$ cat config.mk
export PLATFORM = asap7
export DESIGN_NAME = pipe_hazard_ctrl
export DESIGN_NICKNAME = d
export VERILOG_FILES = /design/src/rtl/pipe_hazard_ctrl.sv
export SDC_FILE = /design/constraint.sdc
export NUM_CORES = 1
export LEC_CHECK = 0
export ABC_AREA = 1
export BUFFER_PORTS_ARGS = -buffer_cell BUFx4_ASAP7_75t_R
export CAP_MARGIN = 20
export CORE_MARGIN = 2.5
export CORE_UTILIZATION = 60
export CORNER = TC
export CTS_CLUSTER_DIAMETER = 40
export DETAILED_ROUTE_END_ITERATION = 8
export HOLD_SLACK_MARGIN = 5.0
export PLACE_DENSITY = 0.82
export SLEW_MARGIN = 40
export SYNTH_ARGS = -nofsm -noshare
export SYNTH_HDL_FRONTEND = slang
export SYNTH_SLANG_ARGS = --single-unit
$ cat constraint.sdc
# times in ps, capacitances in fF
create_clock -name clk -period 630 [get_ports clk]
set_input_delay 31.5 -clock clk [delete_from_list [all_inputs] [get_ports clk]]
set_output_delay 31.5 -clock clk [all_outputs]
set_load 5 [all_outputs]
$ cat src/rtl/pipe_hazard_ctrl.sv
// pipe_hazard_ctrl: stall/flush sequencer for the 5-stage pipeline.
// Drives PC, IF/ID and ID/EX hold and bubble controls for three cases:
// load-use hazards, multi-cycle float/convolution ops in EX, and
// branch mispredict flushes. Also keeps two saturating perf counters.
//
// state       | meaning
// ------------+-----------------------------------------------------------
// ST_RUN      | normal issue; mispredict, fp start and load-use checked here
// ST_FP_WAIT  | multi-cycle op owns EX; whole front end held until done
// ST_RECOVER  | remaining flush cycles after an accepted mispredict
module pipe_hazard_ctrl #(
    parameter int FLUSH_CYCLES = 1,
    parameter int FP_TIMEOUT   = 64,
    parameter int CNT_W        = 16
) (
    input  logic             clk,
    input  logic             reset_n,
    input  logic [4:0]       if_id_register_rs1,
    input  logic [4:0]       if_id_register_rs2,
    input  logic             if_id_rs1_sel,
    input  logic             if_id_rs2_sel,
    input  logic             if_id_valid,
    input  logic             id_ex_memread,
    input  logic [4:0]       id_ex_register_rd,
    input  logic             id_ex_rd_sel,
    input  logic             ex_mispredict,
    input  logic             ex_fp_start,
    input  logic             fp_done,
    input  logic             cnt_clr,
    output logic             pc_stall,
    output logic             if_id_stall,
    output logic             id_ex_stall,
    output logic             if_id_flush,
    output logic             id_ex_flush,
    output logic             fp_timeout,
    output logic [CNT_W-1:0] stall_cycles,
    output logic [CNT_W-1:0] flush_events
);

    // Timeout counter only needs to reach FP_TIMEOUT-1.
    localparam int TMO_W = (FP_TIMEOUT > 1) ? $clog2(FP_TIMEOUT) : 1;
    localparam logic [TMO_W-1:0] TMO_LAST   = TMO_W'(FP_TIMEOUT - 1);
    localparam logic [2:0]       FLUSH_INIT = 3'(FLUSH_CYCLES - 1);
    localparam logic [CNT_W-1:0] CNT_MAX    = '1;

    typedef enum logic [1:0] {
        ST_RUN     = 2'd0,
        ST_FP_WAIT = 2'd1,
        ST_RECOVER = 2'd2
    } state_t;

    state_t           state;
    logic [TMO_W-1:0] tmo_cnt;
    logic [2:0]       flush_cnt;

    logic rs1_hit;
    logic rs2_hit;
    logic rd_real;
    logic lu;
    logic accept_mp;

    // Load-use detect; integer x0 is hardwired so it never creates a hazard,
    // but float f0 is an ordinary register.
    always_comb begin
        rs1_hit = (if_id_register_rs1 == id_ex_register_rd) && (if_id_rs1_sel == id_ex_rd_sel);
        rs2_hit = (if_id_register_rs2 == id_ex_register_rd) && (if_id_rs2_sel == id_ex_rd_sel);
        rd_real = id_ex_rd_sel || (id_ex_register_rd != 5'd0);
        lu      = if_id_valid && id_ex_memread && rd_real && (rs1_hit || rs2_hit);
    end

    assign accept_mp = (state == ST_RUN) && ex_mispredict;

    // Stall/flush outputs decoded from state and live inputs; all held low in reset.
    always_comb begin
        pc_stall    = 1'b0;
        if_id_stall = 1'b0;
        id_ex_stall = 1'b0;
        if_id_flush = 1'b0;
        id_ex_flush = 1'b0;
        if (reset_n) begin
            case (state)
                ST_RUN: begin
                    if (ex_mispredict) begin
                        if_id_flush = 1'b1;
                        id_ex_flush = 1'b1;
                    end else if (ex_fp_start) begin
                        pc_stall    = 1'b1;
                        if_id_stall = 1'b1;
                        id_ex_stall = 1'b1;
                    end else if (lu) begin
                        pc_stall    = 1'b1;
                        if_id_stall = 1'b1;
                        id_ex_flush = 1'b1;
                    end
                end
                ST_FP_WAIT: begin
                    pc_stall    = 1'b1;
                    if_id_stall = 1'b1;
                    id_ex_stall = 1'b1;
                end
                ST_RECOVER: begin
                    if_id_flush = 1'b1;
                    id_ex_flush = 1'b1;
                end
                default: begin
                    pc_stall = 1'b0;
                end
            endcase
        end
    end

    // Sequencer state, wait/flush counters and sticky timeout flag.
    always_ff @(posedge clk or negedge reset_n) begin
        if (!reset_n) begin
            state      <= ST_RUN;
            tmo_cnt    <= '0;
            flush_cnt  <= '0;
            fp_timeout <= 1'b0;
        end else begin
            case (state)
                ST_RUN: begin
                    if (ex_mispredict) begin
                        // A single-cycle flush is fully covered by this RUN cycle.
                        if (FLUSH_CYCLES > 1) begin
                            state     <= ST_RECOVER;
                            flush_cnt <= FLUSH_INIT;
                        end
                    end else if (ex_fp_start) begin
                        state   <= ST_FP_WAIT;
                        tmo_cnt <= '0;
                    end
                end
                ST_FP_WAIT: begin
                    if (fp_done) begin
                        state <= ST_RUN;
                    end else if (tmo_cnt == TMO_LAST) begin
                        fp_timeout <= 1'b1;
                        state      <= ST_RUN;
                    end else begin
                        tmo_cnt <= tmo_cnt + TMO_W'(1);
                    end
                end
                ST_RECOVER: begin
                    if (flush_cnt <= 3'd1) begin
                        state <= ST_RUN;
                    end else begin
                        flush_cnt <= flush_cnt - 3'd1;
                    end
                end
                default: begin
                    state <= ST_RUN;
                end
            endcase
        end
    end

    // Saturating perf counters; a clear wins over a same-cycle increment.
    always_ff @(posedge clk or negedge reset_n) begin
        if (!reset_n) begin
            stall_cycles <= '0;
            flush_events <= '0;
        end else if (cnt_clr) begin
            stall_cycles <= '0;
            flush_events <= '0;
        end else begin
            if (pc_stall && (stall_cycles != CNT_MAX)) begin
                stall_cycles <= stall_cycles + CNT_W'(1);
            end
            if (accept_mp && (flush_events != CNT_MAX)) begin
                flush_events <= flush_events + CNT_W'(1);
            end
        end
    end

endmodule

==> results of run 1 <==
-- registers in the layout, summed over array words and instances, names as in the netlist --
register	flops
flush_events	16
fp_timeout	1
stall_cycles	16
state	1
tmo_cnt	6
-- per-layer routing --
metal  wire [um]  track usage (%)
M6             0                0
M7             0                0
M3           446             12.0
M2           293             10.9
M5            27             1.38
M4            96             2.89
-- worst max-delay path, cell delays in order (launching register included) --
cell and delay [ps]:
DFFASRHQNx1 86, NOR2x2 24, NAND2x2 24, NOR2x2 23, NAND3x2 29, NOR3x2 21
AOI21x1 73, NAND2x1 66, OAI21x1 27
-- worst paths after layout --
check | cells past startpoint | to
hold / removal | 2 | stall_cycles[3]$_DFFE_PN0P_
min in group asynchronous | 3 | stall_cycles[11]$_DFFE_PN0P_
max in group asynchronous | 4 | stall_cycles[9]$_DFFE_PN0P_
hold reg to reg | 1 | tmo_cnt[3]$_DFFE_PN0P_
setup reg to reg | 8 | flush_events[4]$_DFFE_PN0P_
setup / recovery | 8 | flush_events[4]$_DFFE_PN0P_
-- through the flow --
stage	util (%)	power, mW
after floorplan	-	0.0992
after global placement	75.6	0.112
after detailed placement	75.6	0.113
after CTS	77.1	0.156
after global routing	77.1	0.161
final	77.1	0.155
-- logic make-up (layout without fill, tap and decap cells) --
logic type | Yosys count | in the layout | share of synthesized area, %
xor gates and xnor gates | 38 | 38 | 13.1
and+or+nand+nor | 132 | 132 | 29.5
buffers and inverters | 66 | 132 | 7.58
AOI/OAI and AO/OA | 72 | 72 | 17.0
other | 1 | 40 | 0.0943
DFF | 40 | 40 | 32.7
-- cells in the mapped netlist, types with 2 or more instances --
master,number,area [sq um]
BUFx2,5,0.365
XNOR2x2,9,1.44
NOR2x2,6,0.875
AND3x1,6,0.525
NAND3x1,7,1.12
AO21x1,17,1.49
OR3x1,4,0.350
NOR2x1,35,3.06
NOR3x1,4,0.642
AND2x2,9,0.787
INVx2,5,0.292
NAND2x2,2,0.292
OAI21x1,30,3.50
AOI21x1,22,2.57
DFFASRHQNx1,40,15.2
XOR2x2,29,4.65
NAND3x2,3,0.875
BUFx6f,4,0.583
OA21x2,2,0.204
NAND2x1,52,4.55
INVx1,52,2.27
-- layout make-up --
| cell class | instances | area [sq um] |
|---|---|---|
| multi-input cells | 242 | 27.7 |
| fillers | 404 | 16.8 |
| flip-flops and latches | 40 | 15.2 |
| repair buffers | 67 | 6.72 |
| inverters | 57 | 2.57 |
| well taps | 62 | 1.81 |
| tie cells | 40 | 1.75 |
| clock buffers | 7 | 0.714 |
| clock inverters | 1 | 0.0729 |
-- placed cells by master (no fill, tap or decap), types with 2 or more instances in the layout --
master / n
BUFx4: 63
INVx1: 52
NAND2x1: 52
DFFASRHQNx1: 40
TIEHIx1: 40
NOR2x1: 35
OAI21x1: 30
XOR2x2: 29
AOI21x1: 22
AO21x1: 17
AND2x2: 9
XNOR2x2: 9
BUFx2: 9
NAND3x1: 7
NOR2x2: 6
AND3x1: 6
INVx2: 5
NOR3x1: 4
OR3x1: 4
NAND3x2: 3
NAND2x2: 2
OA21x2: 2
BUFx8: 2
-- report_power, final --
group,switching (mW),total [mW],internal (mW)
clock,0.0246,0.0440,0.0193
combinational,0.0328,0.0557,0.0229
sequential,0.00566,0.0553,0.0496
total,0.0631,0.155,0.0919
-- repair_timing --
item	CTS	global route
endpoints found under the hold margin	41	0
resized for setup	0	0
hold buffers	4	0
setup buffers	0	0
==> metrics.txt, run 1 <==
share of post-route cells with drive strength above 1 31.3%; maxcap violations 0; Vias 3106; Crit path arrival time 431 ps; Cell Area, Synth between 40 and 50 sq um; PD cells 2750 nW/um^2; post-route setup TNS 0 ps; routability cong. between 0.5 and 0.6; WP data required 665 ps; R2R Setup Slk 234 ps; Leak between 40 and 50 nW; Row Count 31; initial drt markers 33; DRT Pass-1 Iters 4; worst-case clock buffer depth 2; CTS HTree Levels 2; Synth Register Bits 40; crit path launch flush_events[1]$_DFFE_PN0P_; Top Ports 64; r2r startpoint flush_events[1]$_DFFE_PN0P_; final cell count without fillers ~520; vias in the first global route between 3000 and 4000; CTS tree done; RSZ-0062 raised after global routing no; DRC viols 0; Place WS 239 ps; DIE AREA between 150 and 200 sq um; HP Start cnt_clr; Syn. warnings 1; highest clock rate ~2500 MHz; Worst-Skew Late Latency 55 ps; CTS Root Cell BUFx2; total track usage 5.61%; Setup CP Type reg -> reg; area delta synth->final 21.7%; outcome finished clean; worst slew pin tran 146 ps; final net count around 480; vias per cell 6.02; Placed Cells incl. Taps 504; Initial Utilization 63.3%; HPWL after detailed placement 711 um; first-pass GRT wire length between 1 and 1.5 mm; CP Capture Type flop; fin worst setup slack around 230 ps; Sink Count 40; skew final 6.44 ps; DP Area 55.4 sq um; clk slew on worst S/H paths approximately 38 ps; Syn Inst Count approximately 350; Max VDD drop 0.805 mV; Max transition margin 54.4%; DRT Wirelength approximately 860 um; DR WL/cell 1.67 um; register area share after synthesis 32.7%; gr ovfl total 0; Hold Path Class in -> reg; hold_ws 8.42 ps; crit share post-route 62.9%; Mean Syn Cell Area around 0.13 sq um; post-synthesis cell type count 27; design area 56.5 sq um; ANT nets after route 0; FFs w/ async S/R, synth between 90% and 100%; crit path max fanout 13; largest net degree at the start of global routing 39; CORE AREA 73.2 sq um; Final Hold Vio Count 0; die width between 10 and 15 um; Post-synth top flop DFFASRHQNx1; Port Buf Inserts 63; fin crit period 396 ps; Max Transition Viols Final 0; critical path startpoint category flop; CTS buffer count 5; final setup vio count 0; # diodes 0; DIE HEIGHT 13.8 um
(Power assumes the default switching activity.)
==> run 2, diff against run 1 <==
- CORE_UTILIZATION: 60 -> 57
- PLACE_DENSITY: 0.82 -> 0.78
- clock period: 630 -> 370 ps (I/O delays scaled with it)
==> run 2 against run 1 <==
  * Sequential cell count unchanged
  * Die area grew 3.3%
  * Non-clock buffer count increased by 7
  * Via count increased by 0.13%
  * Critical endpoint is now flush_events[2]$_DFFE_PN0P_
  * Largest cell class unchanged
  * Largest power group unchanged
==> metrics.txt, run 2 (synthesis results as in run 1) <==
gr ovfl total 0 (unchanged); fin worst setup slack 23.6 ps (was 234 ps); skew final 6.64 ps (was 6.44 ps); highest clock rate 2890 MHz (was 2530 MHz); CTS buffer count 5 (unchanged); final setup vio count 0 (unchanged); maxcap violations 0 (unchanged); Sink Count 40 (unchanged); DRC viols 0 (unchanged); Crit path arrival time 383 ps (was 431 ps); DR WL M3 441 um (was 446 um); RSZ-0062 raised after global routing no (unchanged); first-pass GRT wire length 1.46 mm (was 1.44 mm); CTS resizes 0 (unchanged); vias in the first global route 3035 (was 3017); Row Count 32 (was 31); crit path max fanout 7 (was 13); routability cong. 0.535 (was 0.538); Top Ports 64 (unchanged); initial drt markers 50 (was 33); PD cells 4510 nW/um^2 (was 2750 nW/um^2); R2R Setup Slk 24 ps (was 234 ps); CTS HTree Levels 2 (unchanged); fin crit period 346 ps (was 396 ps); Place WS 30.3 ps (was 239 ps); crit share post-route 93.6% (was 62.9%); hold_ws 2.37 ps (was 8.42 ps); Initial Utilization 59.9% (was 63.3%); Hold Path Class in -> async (was in -> reg); Max transition margin 56.3% (was 54.4%); share of post-route cells with drive strength above 1 32.3% (was 31.3%); area delta synth->final 22.9% (was 21.7%); DRT Wirelength 873 um (was 863 um); critical path startpoint category flop (unchanged); # diodes 0 (unchanged); DR WL/cell 1.66 um (was 1.67 um); largest net degree at the start of global routing 43 (was 39); ANT nets after route 0 (unchanged); post-route setup TNS 0 ps (unchanged); final net count 486 (was 479); DRT Pass-1 Iters 3 (was 4); Final Hold Vio Count 0 (unchanged); CTS Root Cell BUFx2 (unchanged); biggest regs flush_events (16), stall_cycles (16), tmo_cnt (6) (unchanged); Max Transition Viols Final 0 (unchanged); CTS tree done (unchanged); WP data required 407 ps (was 665 ps); Setup CP Type reg -> reg (unchanged); Vias 3110 (was 3106); DP Area 56.0 sq um (was 55.4 sq um); clk slew on worst S/H paths 44 ps (was 38 ps); HPWL after detailed placement 739 um (was 711 um); total track usage 5.59% (was 5.61%); Port Buf Inserts 63 (unchanged); die width 14.0 um (was 13.8 um); most common library cell in the layout ignoring fill and taps BUFx4 (unchanged); design area 57.0 sq um (was 56.5 sq um); M2 WL 302 um (was 293 um); most frequent cells in the layout BUFx4 (63), INVx1 (52), NAND2x1 (52) (unchanged); Leak 44.9 nW (was 44.2 nW); Util after Layout 73.6% (was 77.1%); r2r startpoint flush_events[0]$_DFFE_PN0P_ (was flush_events[1]$_DFFE_PN0P_); worst slew pin tran 140 ps (was 146 ps); DIE HEIGHT 14.0 um (was 13.8 um); worst-case clock buffer depth 2 (unchanged); CP Capture Type flop (unchanged); crit path launch flush_events[0]$_DFFE_PN0P_ (was flush_events[1]$_DFFE_PN0P_); CORE AREA 77.4 sq um (was 73.2 sq um); vias per cell 5.92 (was 6.02); M4 WL 93 um (was 96 um); outcome finished clean (unchanged); Worst-Skew Late Latency 58 ps (was 55 ps); DIE AREA 197 sq um (was 190 sq um); Max VDD drop 1.32 mV (was 0.805 mV)
==> run 2: metrics by stage <==
step	power (mW)	std cells
final	0.257	525
after global routing	0.266	525
after CTS	0.259	525
after detailed placement	0.193	513
after global placement	0.193	513
after floorplan	0.169	388
==> run 2: cell type report <==
cell class	count	area (sq um)
tie cells	40	1.75
clock inverters	3	0.277
inverters	57	2.57
clock buffers	5	0.365
fillers	417	20.5
flip-flops and latches	40	15.2
repair buffers	74	7.33
multi-input cells	242	27.7
well taps	64	1.87
==> run 2: path summary, 6_finish.rpt <==
path	end	cells after the start
min	flush_events[5]$_DFFE_PN0P_	3
min in group clk	stall_cycles[3]$_DFFE_PN0P_	3
max	flush_events[2]$_DFFE_PN0P_	8
max reg2reg	flush_events[2]$_DFFE_PN0P_	8
max in group asynchronous	tmo_cnt[5]$_DFFE_PN0P_	3
min reg2reg	tmo_cnt[3]$_DFFE_PN0P_	1
==> run 2: power by group <==
| part | total (mW) | switching, mW | internal, mW |
|---|---|---|---|
| clock | 0.0663 | 0.0481 | 0.0183 |
| combinational | 0.0976 | 0.0572 | 0.0404 |
| sequential | 0.0931 | 0.00877 | 0.0843 |
| total | 0.257 | 0.114 | 0.143 |
==> run 2: worst max-delay path: stages, from the launching register on <==
cell,delay (ps)
DFFASRHQNx1,85
NOR2x2,26
NAND2x2,23
NOR2x2,22
NAND3x2,29
NOR3x2,21
AOI21x1,41
NAND2x1,51
OAI21x1,24
==> run 2: per-layer routing <==
metal  share of wire [%]  vias up  track usage, %
M5                   4.0        0            1.60
M2                    35     1666            11.1
M1                     -     1259               -
M4                    11       40            3.06
M7                     0        -               0
M6                     0        0               0
M3                    51      145            11.5
==> run 2: repair_timing <==
item / 4_1_cts / 5_1_grt
setup buffers: 0 / 0
hold buffers: 4 / 0
hold endpoints to repair: 52 / 0
==> run 3, diff against run 2 <==
- ABC_AREA: 1 -> not set
- CORE_UTILIZATION: 57 -> 55
- SETUP_SLACK_MARGIN: not set -> 30.0
==> run 3 against run 2 <==
  * Worst setup slack better by 11 ps
  * Maximum frequency rose by 3.2%
  * Area after synthesis down 22%
  * Combinational power shrank 27%
  * Synthesized cell count fell by 24%
  * Cell count fell by 14%
  * Worst hold slack improved by 7.6 ps
  * Critical endpoint is now flush_events[6]$_DFFE_PN0P_
  * Largest cell class unchanged
  * Sequential power up 2%
  * Global-route usage rose by 0.16 points
  * Largest power group is now registers
  * Die area fell by 13%
==> metrics.txt, run 3 <==
maxcap violations 0 (unchanged); final cell count without fillers 453 (was 525); DIE HEIGHT 13.1 um (was 14.0 um); vias per cell 6.26 (was 5.92); WP data required 421 ps (was 407 ps); # diodes 0 (unchanged); Vias 2838 (was 3110); Hold Path Class in -> reg (was in -> async); Max VDD drop 1.37 mV (was 1.32 mV); Mean Syn Cell Area 0.136 sq um (was 0.133 sq um); M4 WL 83 um (was 93 um); FFs w/ async S/R, synth 100% (unchanged); HP Start cnt_clr; Initial Utilization 57.3% (was 59.9%); DRT Wirelength 814 um (was 873 um); count leader, synth INVx1; DRT Pass-1 Iters 3 (unchanged); crit path max fanout 7 (unchanged); Max transition margin 66.3% (was 56.3%); gr ovfl total 0 (unchanged); Top Family by Delay on Critical Path simple AND/OR/NAND/NOR gates (unchanged); largest net degree at the start of global routing 36 (was 43); Port Buf Inserts 63 (unchanged); most common library cell in the layout ignoring fill and taps BUFx4 (unchanged); Placed Cells incl. Taps 423 (was 513); Util after Layout 76.0% (was 73.6%); post-route setup TNS 0 ps (unchanged); CTS tree done (unchanged); RSZ-0062 raised after global routing yes (was no); Crit path arrival time 386 ps (was 383 ps); Multi-input gate area 17.5 sq um (was 27.7 sq um); final net count 420 (was 486); top sig layer M5 (unchanged); M2 WL 279 um (was 302 um); worst-path cell with the longest stage delay DFFASRHQNx1 (unchanged); vias in the first global route 2647 (was 3035); Worst-Skew Late Latency 55 ps (was 58 ps); CP Capture Type flop (unchanged); Sink Count 40 (unchanged); Bufs and invs on worst path 1 (was 0); Final Hold Vio Count 0 (unchanged); CORE AREA 63.0 sq um (was 77.4 sq um); clk slew on worst S/H paths 38 ps (was 44 ps); Synth area leaders DFFASRHQNx1 (42%), XNOR2x2 (7.1%), INVx1 (5.6%) (was DFFASRHQNx1 (33%), XOR2x2 (10%), NAND2x1 (9.8%)); skew final 6.03 ps (was 6.64 ps); r2r startpoint flush_events[4]$_DFFE_PN0P_ (was flush_events[0]$_DFFE_PN0P_); Top Ports 64 (unchanged); highest clock rate 2980 MHz (was 2890 MHz); worst slew pin tran 108 ps (was 140 ps); CTS HTree Levels 2 (unchanged); Max Transition Viols Final 0 (unchanged); Synth Register Bits 40 (unchanged); total track usage 5.75% (was 5.59%); Pwr Total 0.228 mW (was 0.257 mW); CTS buffer count 5 (unchanged); first-pass GRT wire length 1.28 mm (was 1.46 mm); Leak 41.0 nW (was 44.9 nW); DR WL M3 396 um (was 441 um); HPWL after detailed placement 633 um (was 739 um); Post-synth top flop DFFASRHQNx1 (unchanged); area delta synth->final 32.7% (was 22.9%); Setup CP Type reg -> reg (unchanged); hold_ws 9.95 ps (was 2.37 ps); fin crit period 336 ps (was 346 ps); post-synthesis cell type count 32 (was 27); DR WL/cell 1.80 um (was 1.66 um); CTS Root Cell BUFx2 (unchanged); fill count 369 (was 417); Syn Inst Count 266 (was 349); PD cells 4760 nW/um^2 (was 4510 nW/um^2); biggest regs flush_events (16), stall_cycles (16), tmo_cnt (6) (unchanged); dominant cell type by area after synthesis DFFASRHQNx1 (unchanged); Row Count 29 (was 32); most frequent cells in the layout BUFx4 (64), INVx1 (46), DFFASRHQNx1 (40), TIEHIx1 (40), BUFx3 (21) (was BUFx4 (63), INVx1 (52), NAND2x1 (52)); register area share after synthesis 42.0% (was 32.7%); register area 15.2 sq um (unchanged); worst-case clock buffer depth 2 (unchanged); die width 13.1 um (was 14.0 um); outcome finished clean (unchanged); ANT nets after route 0 (unchanged); most frequent CP cell OR5x1 (was NOR2x2); DIE AREA 172 sq um (was 197 sq um); CP Cell Sequence OR5x1, OR5x1, OAI21x1, BUFx3, OR3x1, NAND2x1, OA211x2 (was NOR2x2, NAND2x2, NOR2x2, NAND3x2, NOR3x2, AOI21x1, NAND2x1, OAI21x1); Syn. warnings 1 (unchanged); crit path launch flush_events[4]$_DFFE_PN0P_ (was flush_events[0]$_DFFE_PN0P_); critical path startpoint category flop (unchanged); DRC viols 0 (unchanged); routability cong. 0.531 (was 0.535); Cell Area, Synth 36.1 sq um (was 46.4 sq um); share of post-route cells with drive strength above 1 39.2% (was 32.3%); post-synth top area share 42.0% (was 32.7%); crit share post-route 90.7% (was 93.6%); worst stage delay on the critical path 73 ps (was 85 ps); final setup vio count 0 (unchanged); Post-synth top cells INVx1 (46), DFFASRHQNx1 (40), AO21x1 (19), XNOR2x2 (16) (was INVx1 (52), NAND2x1 (52), DFFASRHQNx1 (40), NOR2x1 (35), OAI21x1 (30)); initial drt markers 81 (was 50)
run 3: cell count changes after synthesis, moves of 8 or more:
| cell | delta |
|---|---|
| AOI21x1 | -15 |
| NAND2x1 | -37 |
| OAI21x1 | -18 |
| AND3x2 | +8 |
| NOR2x1 | -25 |
| XOR2x2 | -29 |
| AND3x1 | +9 |
| OR4x1 | +8 |
run 3: logic make-up (layout without fill, tap and decap cells):
logic type      after synthesis  after routing  share of synthesized area, %
simple gates                100            100                          26.4
buf+inv                      59            149                          9.42
compound gates               49             49                          14.5
flops                        40             40                          42.0
xor+xnor                     17             17                          7.60
other cells                   1             40                         0.121
run 3: what timing repair did:
item,4_1_cts,5_1_grt
pin swaps,3,5
cloned,0,1
hold buffers,8,0
setup buffers,2,11
endpoints found under the hold margin,14,0
gates resized for setup,0,1
endpoints found under the setup margin,4,16
run 3: tightest hold or removal path: cells and delay by family:
| kind | cells | cell delay (ps) |
|---|---|---|
| compound gates | 1 | 20 |
| simple gates | 1 | 9 |
| buf+inv | 2 | 37 |
run 3: path summary, 6_finish.rpt:
| kind | to | slack, ps | depth (start not counted) |
|---|---|---|---|
| worst min register to register | tmo_cnt[4]$_DFFE_PN0P_ | 57 | 1 |
| worst max register to register | flush_events[6]$_DFFE_PN0P_ | 34 | 7 |
| min in group asynchronous | stall_cycles[14]$_DFFE_PN0P_ | 13 | 4 |
| max in group asynchronous | flush_events[2]$_DFFE_PN0P_ | 305 | 4 |
| worst min-delay path | stall_cycles[14]$_DFFE_PN0P_ | 10 | 4 |
| worst max-delay path | flush_events[6]$_DFFE_PN0P_ | 34 | 7 |
run 3: cell type report:
type / instances / share of cell area, %
clock inverters: 3 / 0.457
inverters: 47 / 4.32
well taps: 58 / 3.53
clock buffers: 5 / 0.761
multi-input cells: 166 / 36.5
flip-flops and latches: 40 / 31.7
repair buffers: 94 / 19.1
tie cells: 40 / 3.65
run 3: report_power, final:
part / switching (mW) / leakage (nW) / internal [mW]
clock: 0.0448 / 0.571 / 0.0172
combinational: 0.0373 / 34.6 / 0.0339
sequential: 0.0104 / 5.74 / 0.0842
total: 0.0925 / 41.0 / 0.135
run 3: stage by stage:
stage               instance area [sq um]  setup WS, ps
floorplan                            37.8          35.5
global placement                     45.4          33.5
detailed placement                   45.4          29.6
CTS                                  46.8          27.8
global route                         47.9          28.5
finish                               47.9          34.5
run 3: metal layers:
layer  GRT usage (%)  vias up
M7                 0        -
M6                 0        0
M5              2.48        0
M4              2.86       44
M3              11.5      163
M2              11.3     1536
M1                 -     1095
